### src/rtl/dp_pkg.sv
// Shared definitions for the single-bus datapath: opcode encodings, sequencer
// states and a constant-foldable address-width helper.
package dp_pkg;

   localparam logic [2:0] OP_ADD  = 3'b000;
   localparam logic [2:0] OP_SUB  = 3'b001;
   localparam logic [2:0] OP_AND  = 3'b010;
   localparam logic [2:0] OP_OR   = 3'b011;
   localparam logic [2:0] OP_XOR  = 3'b100;
   localparam logic [2:0] OP_SHL1 = 3'b101;
   localparam logic [2:0] OP_SHR1 = 3'b110;
   localparam logic [2:0] OP_LDI  = 3'b111;

   typedef enum logic [1:0] {
      ST_IDLE = 2'd0,
      ST_T0   = 2'd1,
      ST_T1   = 2'd2,
      ST_T2   = 2'd3
   } state_t;

   function automatic int clog2(input int n);
      int r;
      r = 0;
      for (int i = 0; i < 31; i++) begin
         if ((1 << i) < n) r = i + 1;
      end
      return r;
   endfunction

endpackage

### src/rtl/dp_alu.sv
// Combinational ALU: Y is the latched first operand, b is the T1 bus value.
// LDI passes b straight through; the sequencer decides what happens to carry.
module dp_alu
   import dp_pkg::*;
#(
   parameter int WIDTH = 8
) (
   input  logic [WIDTH-1:0] y,
   input  logic [WIDTH-1:0] b,
   input  logic [2:0]       op,
   output logic [WIDTH-1:0] z,
   output logic             carry_out
);

   logic [WIDTH:0] sum;

   always_comb begin
      sum       = '0;
      z         = '0;
      carry_out = 1'b0;
      case (op)
         OP_ADD: begin
            sum       = {1'b0, y} + {1'b0, b};
            z         = sum[WIDTH-1:0];
            carry_out = sum[WIDTH];
         end
         OP_SUB: begin
            // carry set means no borrow
            sum       = {1'b0, y} + {1'b0, ~b} + {{WIDTH{1'b0}}, 1'b1};
            z         = sum[WIDTH-1:0];
            carry_out = sum[WIDTH];
         end
         OP_AND:  z = y & b;
         OP_OR:   z = y | b;
         OP_XOR:  z = y ^ b;
         OP_SHL1: begin
            z         = {y[WIDTH-2:0], 1'b0};
            carry_out = y[WIDTH-1];
         end
         OP_SHR1: begin
            z         = {1'b0, y[WIDTH-1:1]};
            carry_out = y[0];
         end
         default: z = b;
      endcase
   end

endmodule

### src/rtl/bus_datapath_seq.sv
// Single-bus register file / Y / ALU / Z datapath with a T0-T1-T2 micro-sequencer
// and a start/busy/done handshake; one bus driver per state.
module bus_datapath_seq
   import dp_pkg::*;
#(
   parameter int WIDTH    = 8,
   parameter int NUM_REGS = 8,
   parameter int R0_ZERO  = 1
) (
   input  logic                        clock,
   input  logic                        clear,
   input  logic                        start,
   input  logic [2:0]                  op,
   input  logic [clog2(NUM_REGS)-1:0]  rd,
   input  logic [clog2(NUM_REGS)-1:0]  rs1,
   input  logic [clog2(NUM_REGS)-1:0]  rs2,
   input  logic                        imm_en,
   input  logic [WIDTH-1:0]            imm,
   output logic                        busy,
   output logic                        done,
   output logic [WIDTH-1:0]            result,
   output logic                        carry,
   output logic                        zero,
   input  logic [clog2(NUM_REGS)-1:0]  dbg_sel,
   output logic [WIDTH-1:0]            dbg_data
);

   localparam int AW = clog2(NUM_REGS);

   state_t           state_q, state_d;
   logic [2:0]       op_q, op_d;
   logic [AW-1:0]    rd_q, rd_d, rs1_q, rs1_d, rs2_q, rs2_d;
   logic             imm_en_q, imm_en_d;
   logic [WIDTH-1:0] imm_q, imm_d;
   logic [WIDTH-1:0] y_q, y_d, z_q, z_d, result_q, result_d;
   logic             carry_q, carry_d, zero_q, zero_d, done_q, done_d;

   logic [WIDTH-1:0] reg_view [NUM_REGS];
   logic [WIDTH-1:0] rs1_val, rs2_val, bus, alu_z;
   logic             alu_c, reg_we;

   // Each register is its own flop bank; R0 collapses to a constant when hard-wired.
   for (genvar gi = 0; gi < NUM_REGS; gi++) begin : g_reg
      if (R0_ZERO != 0 && gi == 0) begin : g_zero
         assign reg_view[gi] = '0;
      end else begin : g_store
         logic [WIDTH-1:0] r_q, r_d;
         always_comb begin
            r_d = r_q;
            if (reg_we && rd_q == AW'(gi)) r_d = bus;
         end
         always_ff @(posedge clock or negedge clear) begin
            if (!clear) r_q <= '0;
            else        r_q <= r_d;
         end
         assign reg_view[gi] = r_q;
      end
   end

   // Addresses past NUM_REGS match no entry and read as zero.
   always_comb begin
      rs1_val  = '0;
      rs2_val  = '0;
      dbg_data = '0;
      for (int i = 0; i < NUM_REGS; i++) begin
         if (rs1_q == AW'(i))   rs1_val  = reg_view[i];
         if (rs2_q == AW'(i))   rs2_val  = reg_view[i];
         if (dbg_sel == AW'(i)) dbg_data = reg_view[i];
      end
   end

   always_comb begin
      bus = '0;
      case (state_q)
         ST_T0:   bus = rs1_val;
         ST_T1:   bus = (imm_en_q || op_q == OP_LDI) ? imm_q : rs2_val;
         ST_T2:   bus = z_q;
         default: bus = '0;
      endcase
   end

   dp_alu #(.WIDTH(WIDTH)) u_alu (
      .y         (y_q),
      .b         (bus),
      .op        (op_q),
      .z         (alu_z),
      .carry_out (alu_c)
   );

   always_comb begin
      state_d  = state_q;
      op_d     = op_q;
      rd_d     = rd_q;
      rs1_d    = rs1_q;
      rs2_d    = rs2_q;
      imm_en_d = imm_en_q;
      imm_d    = imm_q;
      y_d      = y_q;
      z_d      = z_q;
      result_d = result_q;
      carry_d  = carry_q;
      zero_d   = zero_q;
      done_d   = 1'b0;
      reg_we   = 1'b0;
      case (state_q)
         ST_IDLE: begin
            if (start) begin
               op_d     = op;
               rd_d     = rd;
               rs1_d    = rs1;
               rs2_d    = rs2;
               imm_en_d = imm_en;
               imm_d    = imm;
               state_d  = (op == OP_LDI) ? ST_T1 : ST_T0;
            end
         end
         ST_T0: begin
            y_d     = bus;
            state_d = ST_T1;
         end
         ST_T1: begin
            z_d     = alu_z;
            if (op_q != OP_LDI) carry_d = alu_c;
            zero_d  = (alu_z == '0);
            state_d = ST_T2;
         end
         ST_T2: begin
            reg_we   = 1'b1;
            result_d = bus;
            done_d   = 1'b1;
            state_d  = ST_IDLE;
         end
         default: state_d = ST_IDLE;
      endcase
   end

   always_ff @(posedge clock or negedge clear) begin
      if (!clear) begin
         state_q  <= ST_IDLE;
         op_q     <= '0;
         rd_q     <= '0;
         rs1_q    <= '0;
         rs2_q    <= '0;
         imm_en_q <= 1'b0;
         imm_q    <= '0;
         y_q      <= '0;
         z_q      <= '0;
         result_q <= '0;
         carry_q  <= 1'b0;
         zero_q   <= 1'b0;
         done_q   <= 1'b0;
      end else begin
         state_q  <= state_d;
         op_q     <= op_d;
         rd_q     <= rd_d;
         rs1_q    <= rs1_d;
         rs2_q    <= rs2_d;
         imm_en_q <= imm_en_d;
         imm_q    <= imm_d;
         y_q      <= y_d;
         z_q      <= z_d;
         result_q <= result_d;
         carry_q  <= carry_d;
         zero_q   <= zero_d;
         done_q   <= done_d;
      end
   end

   assign busy   = (state_q != ST_IDLE);
   assign done   = done_q;
   assign result = result_q;
   assign carry  = carry_q;
   assign zero   = zero_q;

endmodule

### config.mk
export PLATFORM = asap7
export DESIGN_NAME = bus_datapath_seq
export DESIGN_NICKNAME = d
export VERILOG_FILES = /design/src/rtl/dp_pkg.sv /design/src/rtl/dp_alu.sv /design/src/rtl/bus_datapath_seq.sv
export SDC_FILE = /design/constraint.sdc
export NUM_CORES = 1
export LEC_CHECK = 0
export BUFFER_PORTS_ARGS = -buffer_cell BUFx2_ASAP7_75t_R
export CAP_MARGIN = 20
export CORE_ASPECT_RATIO = 1.75
export CORE_MARGIN = 3
export CORE_UTILIZATION = 45
export CORNER = WC
export DETAILED_ROUTE_END_ITERATION = 16
export PLACE_DENSITY = 0.65
export SLEW_MARGIN = 10
export SYNTH_ARGS = -nofsm -noshare
export SYNTH_HDL_FRONTEND = slang
export SYNTH_HIERARCHICAL = 1
export SYNTH_MINIMUM_KEEP_SIZE = 0
export SYNTH_SLANG_ARGS = --single-unit
### constraint.sdc
# times in ps, capacitances in fF
create_clock -name clock -period 1240 [get_ports clock]
set_input_delay 62 -clock clock [delete_from_list [all_inputs] [get_ports clock]]
set_output_delay 62 -clock clock [all_outputs]
set_load 5 [all_outputs]
# After elaboration in Yosys (flattened, before gate mapping)
# Index checks and enable logic that the tools add are counted.
[totals] ff_bits=106 elab_cells=111 output_inout_bits=20 inputBits=27
[op_classes] reduce_logical=14 add_sub_neg=3 n_eq_ne=41 bitwise=4 mux=29
[ops] cell="two-way mux 8 bit" n=22
[ops] cell="equality test 3 bit, second input constant" n=21
[ops] cell="one-hot mux 8 bit (7 select lines)" n=1
[ops] cell="equality test 3 x 2 -> 1 bit, second input constant" n=10
[ops] cell="one-hot mux 8 bit (3 select lines)" n=1
[ops] cell="adder 8 x 8 -> 9 bit" n=2
[ops] cell="equality test 3 x 1 -> 1 bit, second input constant" n=5
[ops] cell="adder 9 x 1 -> 9 bit, second input constant" n=1
[ops] cell="bitwise AND 8 bit" n=1
[ops] cell="logical NOT 8 bit" n=1
[ops] cell="NOT 8 bit" n=1
[ops] cell="OR 8 bit" n=1
[ops] cell="one-hot mux 2 bit (4 select lines)" n=1
[ops] cell="XOR 8 bit" n=1
[ops] cell="logical AND 1 bit" n=7
[ops] cell="equality test 2 bit, second input constant" n=2
[ops] cell="two-way mux 2 bit" n=2
[ops] cell="one-hot mux 1 bit (4 select lines)" n=1
[ops] cell="AND reduction 2 bit" n=2
[ops] cell="logical NOT 3 bit" n=1
[ops] cell="inequality test 3 bit, second input constant" n=1
[ops] cell="equality test 2 x 1 -> 1 bit, second input constant" n=1
[ops] cell="logical NOT 2 bit" n=1
[ops] cell="inequality test 2 bit, second input constant" n=1
[ops] cell="other kinds (3)" n=3

# Depth between registers and ports, before layout
# Gate-level depths: netlist of run 1.
[logic_depth] depth_word=15 depth_mapped=21 ltp_nobuf=19

# Hierarchy
# The synthesis of run 1 kept the hierarchy.
[modules_own_cells] module="bus_datapath_seq" cells_per_inst=724 instances=1 seq_area_each_um2=40.182 area_each_um2=98.211
[modules_own_cells] module="dp_alu" cells_per_inst=171 instances=1 seq_area_each_um2=0.000 area_each_um2=18.123

# Worst setup path after synthesis of run 1
# OpenSTA, ideal clock, no wires.
[synth_timing] path_type="register to register" startpoint="register rs1_q[0]" endpoint="register zero_q, in the netlist zero" setup_ps=35.0 path_buffers=1 required_time_ps=1205.0 setup_slack_ps=300.8 synth_period_minus_slack_ps=939.2 stages_incl_launch_ff=21 arrival_time_ps=904.1 cell_sequence="DFFASRHQNx1 -> BUFx3 -> NAND2x1 -> OR3x1 -> AND4x1 -> AO221x1 -> OAI21x1 -> AND2x2 -> FAx1 -> INVx1 -> FAx1 -> INVx1 -> MAJx2 -> MAJx2 -> OA21x2 -> XNOR2x2 -> AO211x2 -> OR4x1 -> OR5x1 -> NOR2x1 -> AO21x1"
[synth_via] elab_chain_len=14 word_cells_on_any_way=24 classes_between="add/sub: 3; eq/ne: 7; mux: 9; bitwise: 4; reduce/logical: 1"
[synth_lines] element="start, declared" line="bus_datapath_seq.sv:32" text="logic [AW-1:0] rd_q, rd_d, rs1_q, rs1_d, rs2_q, rs2_d;"
[synth_lines] element="start signal, assigned" line="bus_datapath_seq.sv:156" text="rs1_q <= rs1_d;"
[synth_lines] element="equality test 3 x 1 -> 1 bit" line="bus_datapath_seq.sv:66" text="if (rs1_q == AW'(i)) rs1_val = reg_view[i];"
[synth_lines] element="two-way mux 8 bit (6 in series)" line="bus_datapath_seq.sv:66"
[synth_lines] element="two-way mux 8 bit (*)" line="bus_datapath_seq.sv:66"
[synth_lines] element="one-hot mux 8 bit (3 select lines) (*)" line="bus_datapath_seq.sv:74" text="case (state_q)"
[synth_lines] element="via bus[0]" line="bus_datapath_seq.sv:39" text="logic [WIDTH-1:0] rs1_val, rs2_val, bus, alu_z;"
[synth_lines] element="NOT 8 bit" line="dp_alu.sv:29" text="sum = {1'b0, y} + {1'b0, ~b} + {{WIDTH{1'b0}}, 1'b1};"
[synth_lines] element="adder 8 x 8 -> 9 bit" line="dp_alu.sv:29"
[synth_lines] element="adder 9 x 1 -> 9 bit" line="dp_alu.sv:29"
[synth_lines] element="one-hot mux 8 bit (7 select lines) (*)" line="dp_alu.sv:21" text="case (op)"
[synth_lines] element="via alu_z[7]" line="bus_datapath_seq.sv:39"
[synth_lines] element="logical NOT 8 bit (*)" line="bus_datapath_seq.sv:124" text="zero_d = (alu_z == '0);"
[synth_lines] element="end signal, assigned" line="bus_datapath_seq.sv:164" text="zero_q <= zero_d;"
[synth_lines] element="end, declared" line="bus_datapath_seq.sv:36" text="logic carry_q, carry_d, zero_q, zero_d, done_q, done_d;"
# Mark *: on every way through the listed nets, which the timed path passes. The rest lies on a longest branch.
# A chain may end at the register's enable or synchronous reset.

# Final worst setup path of run 1
[layout_timing] startpoint="register rs2_q[2]" endpoint="register zero_q, in the netlist zero"
[layout_via] elab_chain_len=15 word_cells_on_any_way=25 classes_between="add/sub: 3; eq/ne: 7; mux: 10; bitwise: 4; reduce/logical: 1"
[layout_lines] element="start, declared" line="bus_datapath_seq.sv:32"
[layout_lines] element="start signal, assigned" line="bus_datapath_seq.sv:157" text="rs2_q <= rs2_d;"
[layout_lines] element="equality test 3 x 1 -> 1 bit" line="bus_datapath_seq.sv:67" text="if (rs2_q == AW'(i)) rs2_val = reg_view[i];"
[layout_lines] element="two-way mux 8 bit (6 in series)" line="bus_datapath_seq.sv:67"
[layout_lines] element="two-way mux 8 bit (*)" line="bus_datapath_seq.sv:67"
[layout_lines] element="two-way mux 8 bit (*)" line="bus_datapath_seq.sv:76" text="ST_T1: bus = (imm_en_q || op_q == OP_LDI) ? imm_q : rs2_val;"
[layout_lines] element="one-hot mux 8 bit (3 select lines) (*)" line="bus_datapath_seq.sv:74"
[layout_lines] element="via bus[1]" line="bus_datapath_seq.sv:39"
[layout_lines] element="NOT 8 bit" line="dp_alu.sv:29"
[layout_lines] element="adder 8 x 8 -> 9 bit" line="dp_alu.sv:29"
[layout_lines] element="adder 9 x 1 -> 9 bit" line="dp_alu.sv:29"
[layout_lines] element="one-hot mux 8 bit (7 select lines) (*)" line="dp_alu.sv:21"
[layout_lines] element="via alu_z[7]" line="bus_datapath_seq.sv:39"
[layout_lines] element="logical NOT 8 bit (*)" line="bus_datapath_seq.sv:124"
# Marked as above.

==> results of run 1 <==
-- state kept, by name (all words and copies together) (netlist names), 8 cells and up --
| name | flops |
|---|---|
| g.g_store.r_q | 56 |
| imm_q | 8 |
| result | 8 |
| z_q | 8 |
| y_q | 8 |
-- worst max path at each step --
stage / end / slack [ps] / cells past startpoint
after global routing: zero / 154 / 18
after CTS: zero / 187 / 18
after global placement: zero / 198 / 18
final: zero / 176 / 18
after detailed placement: zero / 197 / 18
after floorplan: zero / 301 / 20
-- repair_timing --
item / in CTS / in global routing
hold buffers: 22 / 1
hold endpoints to repair: 65 / 1
setup endpoints to repair: 0 / 0
resized for setup: 0 / 0
-- placed cells by master (no fill, tap or decap), types with 13 or more instances in the layout --
| cell type | n |
|---|---|
| AND2x2 | 42 |
| AND3x1 | 19 |
| AND4x1 | 13 |
| AO21x1 | 84 |
| AO221x1 | 13 |
| AOI21x1 | 22 |
| BUFx2 | 79 |
| DFFASRHQNx1 | 106 |
| INVx1 | 76 |
| NAND2x1 | 94 |
| NOR2x1 | 57 |
| OA211x2 | 22 |
| OA21x2 | 74 |
| OR2x2 | 16 |
| OR3x1 | 52 |
| OR4x1 | 23 |
| TIEHIx1 | 106 |
-- kinds of logic (layout without fill, tap and decap cells) --
logic type      Yosys count  count (layout)
other cells               1             106
buf+inv                 150             178
fa+ha+maj                15              15
simple gates            330             330
flops                   106             106
compound gates          278             278
xor+xnor                 15              15
-- layer usage --
layer  up-vias  routed length (microns)
M4          63                      236
M3         548                     1850
M6           0                        0
M5           0                      116
M1        3272                        -
M7           -                        0
M2        5156                     1010
-- worst max-delay path: stages, from the launching register on --
cell,delay (ps)
DFFASRHQNx1,171
INVx2,96
AND3x1,47
AO32x1,49
OA31x2,40
AO221x1,82
FAx1,48
INVx1,36
FAx1,39
INVx1,36
MAJx2,49
MAJx2,47
OA21x2,38
XNOR2x2,40
AO211x2,38
OR4x1,54
OR5x1,77
NOR2x1,17
AO21x1,29
-- through the flow --
stage	cell area, sq um	setup slack, ps	instances	util [%]	power, mW
after floorplan	121	301	1000	-	0.612
after global placement	123	198	1143	48.9	0.667
after detailed placement	123	197	1143	48.9	0.669
after CTS	126	187	1181	50.2	0.713
after global routing	126	154	1182	50.3	0.740
final	126	176	1182	50.3	0.717
-- area by class of cell --
class | count | area (sq um)
Fill cell | 1444 | 125
Multi-Input combinational cell | 638 | 65.7
Sequential cell | 106 | 40.2
Timing Repair Buffer | 80 | 5.89
Tie cell | 106 | 4.64
Tap cell | 154 | 4.49
Inverter | 82 | 3.78
Clock buffer | 12 | 1.27
Clock inverter | 4 | 0.423
-- power by group through the flow --
stage / Clock (mW) / Combinational, mW / Sequential [mW]
floorplan: 0 / 0.436 / 0.177
global placement: 0 / 0.464 / 0.203
CTS: 0.0435 / 0.468 / 0.201
finish: 0.0432 / 0.472 / 0.202
detailed placement: 0 / 0.466 / 0.203
global route: 0.0457 / 0.490 / 0.204
==> summary.txt, run 1 <==
DIE
--------------------------------------------------------------------------------------
Number of placed I/O pins                                                           47
Area inside the core boundary                                                251 sq um
Chip Width                                                                18.2 microns
Area enclosed by the die boundary                                            495 sq um
Die height                                                                27.3 microns
Row cnt                                                                             77
Starting utilization of the core area                                            46.3%

TIMING
--------------------------------------------------------------------------------------
Hold Worst Slack                                                               7.67 ps
Setup violations, final                                                              0
Highest Clock Rate                                                             940 MHz
Time the worst path needs with I/O delays and setup                            1064 ps
Tightest slew margin relative to the limit                                       22.3%
Max Transition Viols Final                                                           0
Final hold violation count                                                           0
Clock Skews                                                                    8.43 ps
Period Utilization, post-route                                                   85.8%
Actual slew at the worst max-slew pin                                           249 ps
Total Neg Setup Slack                                                             0 ps
RSZ-0062 raised after global routing                                                no

YOSYS
--------------------------------------------------------------------------------------
Count of cell types in the netlist                                                  47
Yosys top cell by area                                                     DFFASRHQNx1
Predominant post-synthesis flop cell                                       DFFASRHQNx1
Cell area after synthesis                                                    116 sq um
Mean instance size in the synthesized netlist                              0.130 sq um
Combinational family with the most area after synthesis                   compound AO/OA/AOI/OAI gates
Synth Register Bits                                                                106
Share of synthesized flip-flops with an asynchronous set or reset                 100%
Ranking of synthesized cells by area                                      DFFASRHQNx1 35%, NAND2x1 7.1%, OA21x2 6.5%, AO21x1 6.3%, NOR2x1 4.3%
Complex-gate fraction of the synthesized area                                    26.8%
Area share of xor/xnor cells in the synthesized design                           2.11%
Most instantiated cells after synthesis                                   106 x DFFASRHQNx1, 94 x NAND2x1, 84 x AO21x1
Adder-cell share of the synthesized area                                         1.88%
Area share of the largest cell type after synthesis                              34.5%
Mapped Cells                                                                       895
Share of the yosys chip area belonging to registers                              34.5%
Warnings, synthesis                                                                 33
Most common cell in the synthesized netlist                                DFFASRHQNx1
Simple-gate share of the synthesized area                                        25.7%

WORST SETUP PATH
--------------------------------------------------------------------------------------
R2R cell count                                                                      18
Setup CP Type                                                             register to register
Critical path fanouts, max                                                          18
Worst setup path start                                                        rs2_q[2]
Worst setup EP type                                                           register
R2r startpoint                                                                rs2_q[2]
Crit path arrival time                                                         1142 ps
Minimum setup slack among reg-to-reg paths                                      176 ps
Data required time at the worst endpoint                                       1318 ps
Endpoint of the lowest-slack register-to-register path                            zero
Startpoint type of the worst setup path                                       register

PWR
--------------------------------------------------------------------------------------
Clock power frac                                                                  6.0%
Combinational Power Share                                                        65.9%
Sw power                                                                        330 uW
Fraction of power spent switching nets                                           46.0%
Int Pwr                                                                         386 uW
Flop pwr share                                                                   28.1%
Power density cells                                                       5680 nW/um^2
Max IR drop VDD                                                              0.00124 V
Leakage                                                                        1120 nW

RUN
--------------------------------------------------------------------------------------
Number of maximum-capacitance constraint violations                                  0

CLOCKING
--------------------------------------------------------------------------------------
CTS sink count                                                                     106
Worst-Skew Late Latency                                                         105 ps
Maximum root-to-sink buffer count                                                    2
Cell chosen for the clock root                                                   BUFx4
Clock tree from TritonCTS                                                        built
Num CTS Buffers                                                                      9
Post CTS Setup Buffer Count                                                          0
Clock slew at the register clock pins of the worst setup and hold paths          46 ps
H-tree lvl count                                                                     3

WORST HOLD PATH
--------------------------------------------------------------------------------------
Classification of the worst-slack hold path                               primary input to register
Hold depth                                                                           3
Hold EP                                                                       imm_q[7]
Startpoint of the most critical hold path                                       imm[7]

GRT
--------------------------------------------------------------------------------------
Largest net degree at the start of global routing                                   58
M3 routing resource usage after global routing                                   18.6%
Most congested layer reported by global routing                                     M3
Gr usage total                                                                   7.68%
M4 Use GR                                                                        1.40%
Aggregate global routing overflow                                                    0
M2 track utilization from global routing                                         14.4%
Via count of the first global-routing pass                                        7910
First-pass GRT wire length                                                4690 microns

ROUTE
--------------------------------------------------------------------------------------
DRC marker count from the first detailed-route iteration                           207
Number of vias per cell                                                           7.65
Pre-Repair DR Iteration Count                                                        4
Final wirelength                                                          3220 microns
Post-DR wirelength/cell                                                   2.72 microns
DRC Markers                                                                          0
Total via count after detailed routing                                            9039
Post-route antenna net violation count                                               0

LAYOUT
--------------------------------------------------------------------------------------
Number of diodes                                                                     0
Net count reported at finish                                                      1053
Proportion of layout cells with a drive suffix above 1                           29.6%
Synth-to-layout area growth                                                      8.63%

PLACEMENT
--------------------------------------------------------------------------------------
Final HPWL from detailed placement                                        2490 microns
Placer's final routability congestion estimate                                   0.595
Number of buffers inserted by port buffering                                        46

RUN STATUS
--------------------------------------------------------------------------------------
Run status                                                                complete, no violations

Note: power is estimated with default switching activity, not from simulation.
==> inputs of run 2 (changes only) <==
--- a/config.mk
+++ b/config.mk
@@ -9,10 +9,10 @@
 export CAP_MARGIN = 20
 export CORE_ASPECT_RATIO = 1.75
 export CORE_MARGIN = 3
-export CORE_UTILIZATION = 45
+export CORE_UTILIZATION = 62
 export CORNER = WC
 export DETAILED_ROUTE_END_ITERATION = 16
-export PLACE_DENSITY = 0.65
+export PLACE_DENSITY = 0.84
 export SLEW_MARGIN = 10
 export SYNTH_ARGS = -nofsm -noshare
 export SYNTH_HDL_FRONTEND = slang
==> summary.txt, run 2 (synthesis gave the netlist of run 1 again) <==
RUN STATUS
--------------------------------------------------------------------------------------
Run status                                                                complete, no violations   unchanged

PWR
--------------------------------------------------------------------------------------
Fraction of power spent switching nets                                           45.7%   was 46.0%
Max IR drop VDD                                                              0.00198 V   was 0.00124 V
Pwr Total                                                                       709 uW   was 717 uW
Sw power                                                                        324 uW   was 330 uW
Leakage                                                                        1110 nW   was 1120 nW
Int Pwr                                                                         384 uW   was 386 uW
Flop pwr share                                                                   28.0%   was 28.1%
Combinational Power Share                                                        66.3%   was 65.9%
Clock power frac                                                                  5.7%   was 6.0%
Power density cells                                                       5660 nW/um^2   was 5680 nW/um^2

CLOCKING
--------------------------------------------------------------------------------------
H-tree lvl count                                                                     3   unchanged
Cell chosen for the clock root                                                   BUFx4   unchanged
CTS sink count                                                                     106   unchanged
Num CTS Buffers                                                                      9   unchanged
Maximum root-to-sink buffer count                                                    2   unchanged
Post CTS Setup Buffer Count                                                          0   unchanged
Clock slew at the register clock pins of the worst setup and hold paths          45 ps   was 46 ps
Worst-Skew Late Latency                                                         102 ps   was 105 ps
Clock tree from TritonCTS                                                        built   unchanged
Resized Gates After CTS                                                              0   unchanged
# hold bufs at CTS                                                                  21   was 22

ROUTE
--------------------------------------------------------------------------------------
Routed M3 length                                                          1680 microns   was 1850 microns
DRC marker count from the first detailed-route iteration                           267   was 207
Pre-Repair DR Iteration Count                                                        4   unchanged
Final wirelength                                                          2970 microns   was 3220 microns
Routed M4 length                                                           298 microns   was 236 microns
Post-route antenna net violation count                                               0   unchanged
Post-DR wirelength/cell                                                   2.57 microns   was 2.72 microns
DRC Markers                                                                          0   unchanged
Total via count after detailed routing                                            9158   was 9039
Routed length on M2                                                        828 microns   was 1010 microns
Number of vias per cell                                                           7.92   was 7.65
Uppermost layer routed                                                              M5   unchanged

WORST SETUP PATH
--------------------------------------------------------------------------------------
Startpoint type of the worst setup path                                       register   unchanged
Setup CP Type                                                             register to register   unchanged
Worst setup EP type                                                           register   unchanged
Crit path arrival time                                                         1130 ps   was 1142 ps
Critical path fanouts, max                                                          13   was 18
Data required time at the worst endpoint                                       1315 ps   was 1318 ps

TIMING
--------------------------------------------------------------------------------------
Hold Worst Slack                                                               1.09 ps   was 7.67 ps
Actual slew at the worst max-slew pin                                           246 ps   was 249 ps
Period Utilization, post-route                                                   85.1%   was 85.8%
Highest Clock Rate                                                             947 MHz   was 940 MHz
Clock Skews                                                                    8.32 ps   was 8.43 ps
Total Neg Setup Slack                                                             0 ps   unchanged
Tightest slew margin relative to the limit                                       23.2%   was 22.3%
Final hold violation count                                                           0   unchanged
Least setup slack across all paths after layout                                 184 ps   was 176 ps
RSZ-0062 raised after global routing                                                no   unchanged
Setup violations, final                                                              0   unchanged
Time the worst path needs with I/O delays and setup                            1056 ps   was 1064 ps
Max Transition Viols Final                                                           0   unchanged

LAYOUT
--------------------------------------------------------------------------------------
Synth-to-layout area growth                                                      7.71%   was 8.63%
Number of diodes                                                                     0   unchanged
Net count reported at finish                                                      1049   was 1053
Post-route core utilization                                                      68.2%   was 50.3%
Largest reg by FF count                                                   g.g_store.r_q   unchanged
Most frequent cells in the layout                                         106 x DFFASRHQNx1, 106 x TIEHIx1, 94 x NAND2x1, 84 x AO21x1   was 106 x DFFASRHQNx1, 106 x TIEHIx1, 94 x NAND2x1, 84 x AO21x1, 79 x BUFx2
Post-Layout Cell Count                                                            1156   was 1182
Fin area                                                                     125 sq um   was 126 sq um
Flip-flop count of the largest register after layout                                56   unchanged
Proportion of layout cells with a drive suffix above 1                           29.3%   was 29.6%

RUN
--------------------------------------------------------------------------------------
Number of maximum-capacitance constraint violations                                  0   unchanged

PLACEMENT
--------------------------------------------------------------------------------------
Placer's final routability congestion estimate                                   0.650   was 0.595
Number of cells in the design after placement                                     1119   was 1143
Placed cell areas                                                            122 sq um   was 123 sq um
Final HPWL from detailed placement                                        2310 microns   was 2490 microns
Worst setup slack before clock tree synthesis                                   203 ps   was 197 ps
Number of buffers inserted by port buffering                                        46   unchanged

GRT
--------------------------------------------------------------------------------------
Gr usage total                                                                   8.89%   was 7.68%
Largest net degree at the start of global routing                                   65   was 58
Via count of the first global-routing pass                                        8107   was 7910
First-pass GRT wire length                                                4480 microns   was 4690 microns
Aggregate global routing overflow                                                    0   unchanged

DIE
--------------------------------------------------------------------------------------
Area inside the core boundary                                                184 sq um   was 251 sq um
Chip Width                                                                16.4 microns   was 18.2 microns
Area enclosed by the die boundary                                            394 sq um   was 495 sq um
Die height                                                                24.1 microns   was 27.3 microns
Starting utilization of the core area                                            63.3%   was 46.3%
Row cnt                                                                             66   was 77
Number of placed I/O pins                                                           47   unchanged

WORST HOLD PATH
--------------------------------------------------------------------------------------
Classification of the worst-slack hold path                               primary input to asynchronous set/reset pin   was primary input to register

## run 2: final cells by class
| type | instances | area [sq um] |
|---|---|---|
| Fill cell | 1104 | 58.5 |
| Inverter | 82 | 3.78 |
| Clock buffer | 12 | 1.24 |
| Sequential cell | 106 | 40.2 |
| Timing Repair Buffer | 76 | 5.58 |
| Tie cell | 106 | 4.64 |
| Tap cell | 132 | 3.85 |
| Clock inverter | 4 | 0.321 |
| Multi-Input combinational cell | 638 | 65.7 |
## run 2: critical path, cell delays in order, from the launching register on
cell and delay [ps]:
DFFASRHQNx1 147, BUFx2 79, OR3x1 53, OA31x2 42, OA211x2 52, AO221x1 65
OAI21x1 31, AND2x2 39, FAx1 24, INVx1 38, FAx1 33, INVx1 37
MAJx2 42, MAJx2 38, OA21x2 35, XNOR2x2 53, AO211x2 38, OR4x1 54
OR5x1 77, NOR2x1 18, AO21x1 29
## run 2: metal layers
layer  vias to the layer above  global-route usage [%]
M7                           -                       0
M6                           0                       0
M5                           0                    3.62
M4                         116                    1.42
M3                         748                    20.9
M2                        5028                    16.5
M1                        3266                       -
## run 2: path summary, 6_finish.rpt
check / end / cells after the start / slack, ps / from
setup / recovery: zero / 20 / 184 / rs1_q[1]
hold / removal: g_reg[3].g_store.r_q[7] / 1 / 1 / clear
setup reg to reg: zero / 20 / 184 / rs1_q[1]
hold reg to reg: y_q[5] / 1 / 85 / y_q[5]
max in group asynchronous: rs2_q[1] / 2 / 1023 / clear
min in group clock: imm_q[7] / 3 / 10 / imm[7]
## run 2: power groups by stage
stage               logic (mW)  clock network, mW  registers [mW]
finish                   0.470             0.0406           0.198
global route             0.487             0.0429           0.200
CTS                      0.465             0.0407           0.197
detailed placement       0.462                  0           0.200
global placement         0.459                  0           0.199
floorplan                0.436                  0           0.177
==> inputs of run 3 (changes only) <==
==> constraint.sdc (replaced) <==
# times in ps, capacitances in fF
create_clock -name clock -period 1200 [get_ports clock]
set_input_delay 60 -clock clock [delete_from_list [all_inputs] [get_ports clock]]
set_output_delay 60 -clock clock [all_outputs]
set_load 5 [all_outputs]
==> summary.txt, run 3 (synthesis gave the netlist of run 1 again) <==
CLOCKING
--------------------------------------------------------------------------------------
H-tree lvl count                                                                     3   unchanged
CTS sink count                                                                     106   unchanged
Clock slew at the register clock pins of the worst setup and hold paths          46 ps   was 45 ps
# hold bufs at CTS                                                                  22   was 21
Post CTS Setup Buffer Count                                                          0   unchanged
Cell chosen for the clock root                                                   BUFx4   unchanged
Resized Gates After CTS                                                              0   unchanged
Num CTS Buffers                                                                      9   unchanged
Maximum root-to-sink buffer count                                                    2   unchanged
Clock tree from TritonCTS                                                        built   unchanged
Worst-Skew Late Latency                                                         100 ps   was 102 ps

ROUTE
--------------------------------------------------------------------------------------
Pre-Repair DR Iteration Count                                                        4   unchanged
Post-route antenna net violation count                                               0   unchanged
Number of vias per cell                                                           7.96   was 7.92
Final wirelength                                                          2970 microns   unchanged
Post-DR wirelength/cell                                                   2.57 microns   unchanged
DRC marker count from the first detailed-route iteration                           267   unchanged
DRC Markers                                                                          0   unchanged
Total via count after detailed routing                                            9204   was 9158

WORST SETUP PATH
--------------------------------------------------------------------------------------
Crit path arrival time                                                         1147 ps   was 1130 ps
Cell type of the slowest stage on the worst timing path                    DFFASRHQNx1   unchanged
Critical path fanouts, max                                                          18   was 13
Data required time at the worst endpoint                                       1272 ps   was 1315 ps
Worst setup EP type                                                           register   unchanged
Delay of the slowest critical-path stage                                        173 ps   was 147 ps
Cell family contributing the most delay on the critical path              simple AND/OR/NAND/NOR gates   was compound AO/OA/AOI/OAI gates
Buffers & Inverters on Critical Path                                                 3   unchanged
Setup CP Type                                                             register to register   unchanged
Startpoint type of the worst setup path                                       register   unchanged
Cells along the critical path                                             INVx2 -> AND4x1 -> OR3x1 -> OA31x2 -> AO221x1 -> FAx1 -> INVx1 -> FAx1 -> INVx1 -> MAJx2 -> MAJx2 -> OA21x2 -> XNOR2x2 -> AO211x2 -> OR4x1 -> OR5x1 -> NOR2x1 -> AO21x1   was BUFx2 -> OR3x1 -> OA31x2 -> OA211x2 -> AO221x1 -> OAI21x1 -> AND2x2 -> FAx1 -> INVx1 -> FAx1 -> INVx1 -> MAJx2 -> MAJx2 -> OA21x2 -> XNOR2x2 -> AO211x2 -> OR4x1 -> OR5x1 -> NOR2x1 -> AO21x1

TIMING
--------------------------------------------------------------------------------------
Clock Skews                                                                    8.16 ps   was 8.32 ps
RSZ-0062 raised after global routing                                                no   unchanged
Time the worst path needs with I/O delays and setup                            1075 ps   was 1056 ps
Highest Clock Rate                                                             930 MHz   was 947 MHz
Tightest slew margin relative to the limit                                       21.0%   was 23.2%
Least setup slack across all paths after layout                                 125 ps   was 184 ps
Actual slew at the worst max-slew pin                                           253 ps   was 246 ps
Final hold violation count                                                           0   unchanged
Total Neg Setup Slack                                                             0 ps   unchanged
Max Transition Viols Final                                                           0   unchanged
Setup violations, final                                                              0   unchanged
Period Utilization, post-route                                                   89.6%   was 85.1%

GRT
--------------------------------------------------------------------------------------
Aggregate global routing overflow                                                    0   unchanged
M3 routing resource usage after global routing                                   20.9%   about the same
First-pass GRT wire length                                                4440 microns   was 4480 microns
Gr usage total                                                                   8.80%   was 8.89%
Largest net degree at the start of global routing                                   63   was 65
M4 Use GR                                                                        1.59%   was 1.42%
Most congested layer reported by global routing                                     M3   unchanged
Via count of the first global-routing pass                                        8019   was 8107
M2 track utilization from global routing                                         16.3%   was 16.5%

LAYOUT
--------------------------------------------------------------------------------------
Number of diodes                                                                     0   unchanged
Proportion of layout cells with a drive suffix above 1                           29.3%   unchanged
Flip-flop count of the largest register after layout                                56   unchanged
Net count reported at finish                                                      1051   was 1049
Most frequent cells in the layout                                         106 x DFFASRHQNx1, 106 x TIEHIx1, 94 x NAND2x1, 84 x AO21x1   unchanged
Post-route core utilization                                                      68.2%   about the same
Largest reg by FF count                                                   g.g_store.r_q   unchanged
Synth-to-layout area growth                                                      7.74%   was 7.71%

DIE
--------------------------------------------------------------------------------------
Area inside the core boundary                                                184 sq um   unchanged
Starting utilization of the core area                                            63.3%   unchanged
Area enclosed by the die boundary                                            394 sq um   unchanged
Chip Width                                                                16.4 microns   unchanged
Die height                                                                24.1 microns   unchanged
Row cnt                                                                             66   unchanged
Number of placed I/O pins                                                           47   unchanged

PLACEMENT
--------------------------------------------------------------------------------------
Final HPWL from detailed placement                                        2290 microns   was 2310 microns
Number of buffers inserted by port buffering                                        46   unchanged
Worst setup slack before clock tree synthesis                                   149 ps   was 203 ps
Placer's final routability congestion estimate                                   0.647   was 0.650

RUN
--------------------------------------------------------------------------------------
Number of maximum-capacitance constraint violations                                  0   unchanged

PWR
--------------------------------------------------------------------------------------
Power density cells                                                       5840 nW/um^2   was 5660 nW/um^2
Max IR drop VDD                                                              0.00214 V   was 0.00198 V
Leakage                                                                        1120 nW   was 1110 nW

RUN STATUS
--------------------------------------------------------------------------------------
Run status                                                                complete, no violations   unchanged

WORST HOLD PATH
--------------------------------------------------------------------------------------
Classification of the worst-slack hold path                               primary input to register   was primary input to asynchronous set/reset pin

==> run 3: cell types whose count changed in the layout (fill, tap and decap cells not counted) <==
cell	before	now
BUFx10	0	1
BUFx8	1	0
INVx3	3	2
INVx4	2	3
==> run 3: per-stage QoR <==
step,cells,area (sq um),power [mW],hold slack (ps)
global placement,1120,122,0.678,83.9
detailed placement,1120,122,0.683,84.7
finish,1156,125,0.732,8.27
floorplan,1000,121,0.633,31.8
global route,1156,125,0.753,0.369
CTS,1156,125,0.724,5.93
==> run 3: path summary, 6_finish.rpt <==
check,from,end,slack (ps),depth (start not counted)
setup / recovery,rs2_q[2],zero,125,18
setup reg to reg,rs2_q[2],zero,125,18
hold reg to reg,y_q[0],y_q[0],86,1
max in group asynchronous,clear,imm_en_q,962,3
min in group asynchronous,clear,g_reg[3].g_store.r_q[3],22,2
hold / removal,imm[7],imm_q[7],8,3
==> run 3: worst reg2reg max path, stage delays in order, from the launching register on <==
cell,delay [ps]
DFFASRHQNx1,173
INVx2,98
AND4x1,48
OR3x1,47
OA31x2,42
AO221x1,83
FAx1,50
INVx1,37
FAx1,42
INVx1,37
MAJx2,49
MAJx2,46
OA21x2,38
XNOR2x2,40
AO211x2,38
OR4x1,55
OR5x1,78
NOR2x1,18
AO21x1,29
==> run 3: final cells by class <==
class / count / area, sq um
flip-flops and latches: 106 / 40.2
fillers: 1065 / 58.5
well taps: 132 / 3.85
multi-input cells: 638 / 65.7
tie cells: 106 / 4.64
clock inverters: 4 / 0.335
inverters: 82 / 3.78
clock buffers: 10 / 1.12
repair buffers: 78 / 5.73
==> run 3: power breakdown <==
part           total, mW  internal (mW)  switching [mW]
clock             0.0412         0.0147          0.0265
sequential         0.204          0.144          0.0601
combinational      0.487          0.238           0.248
==> run 3: metal layers <==
layer  up-vias  wire [microns]
M3         750            1690
M2        5075             846
M7           -               0
M5           0             152
M1        3266               -
M6           0               0
M4         113             285
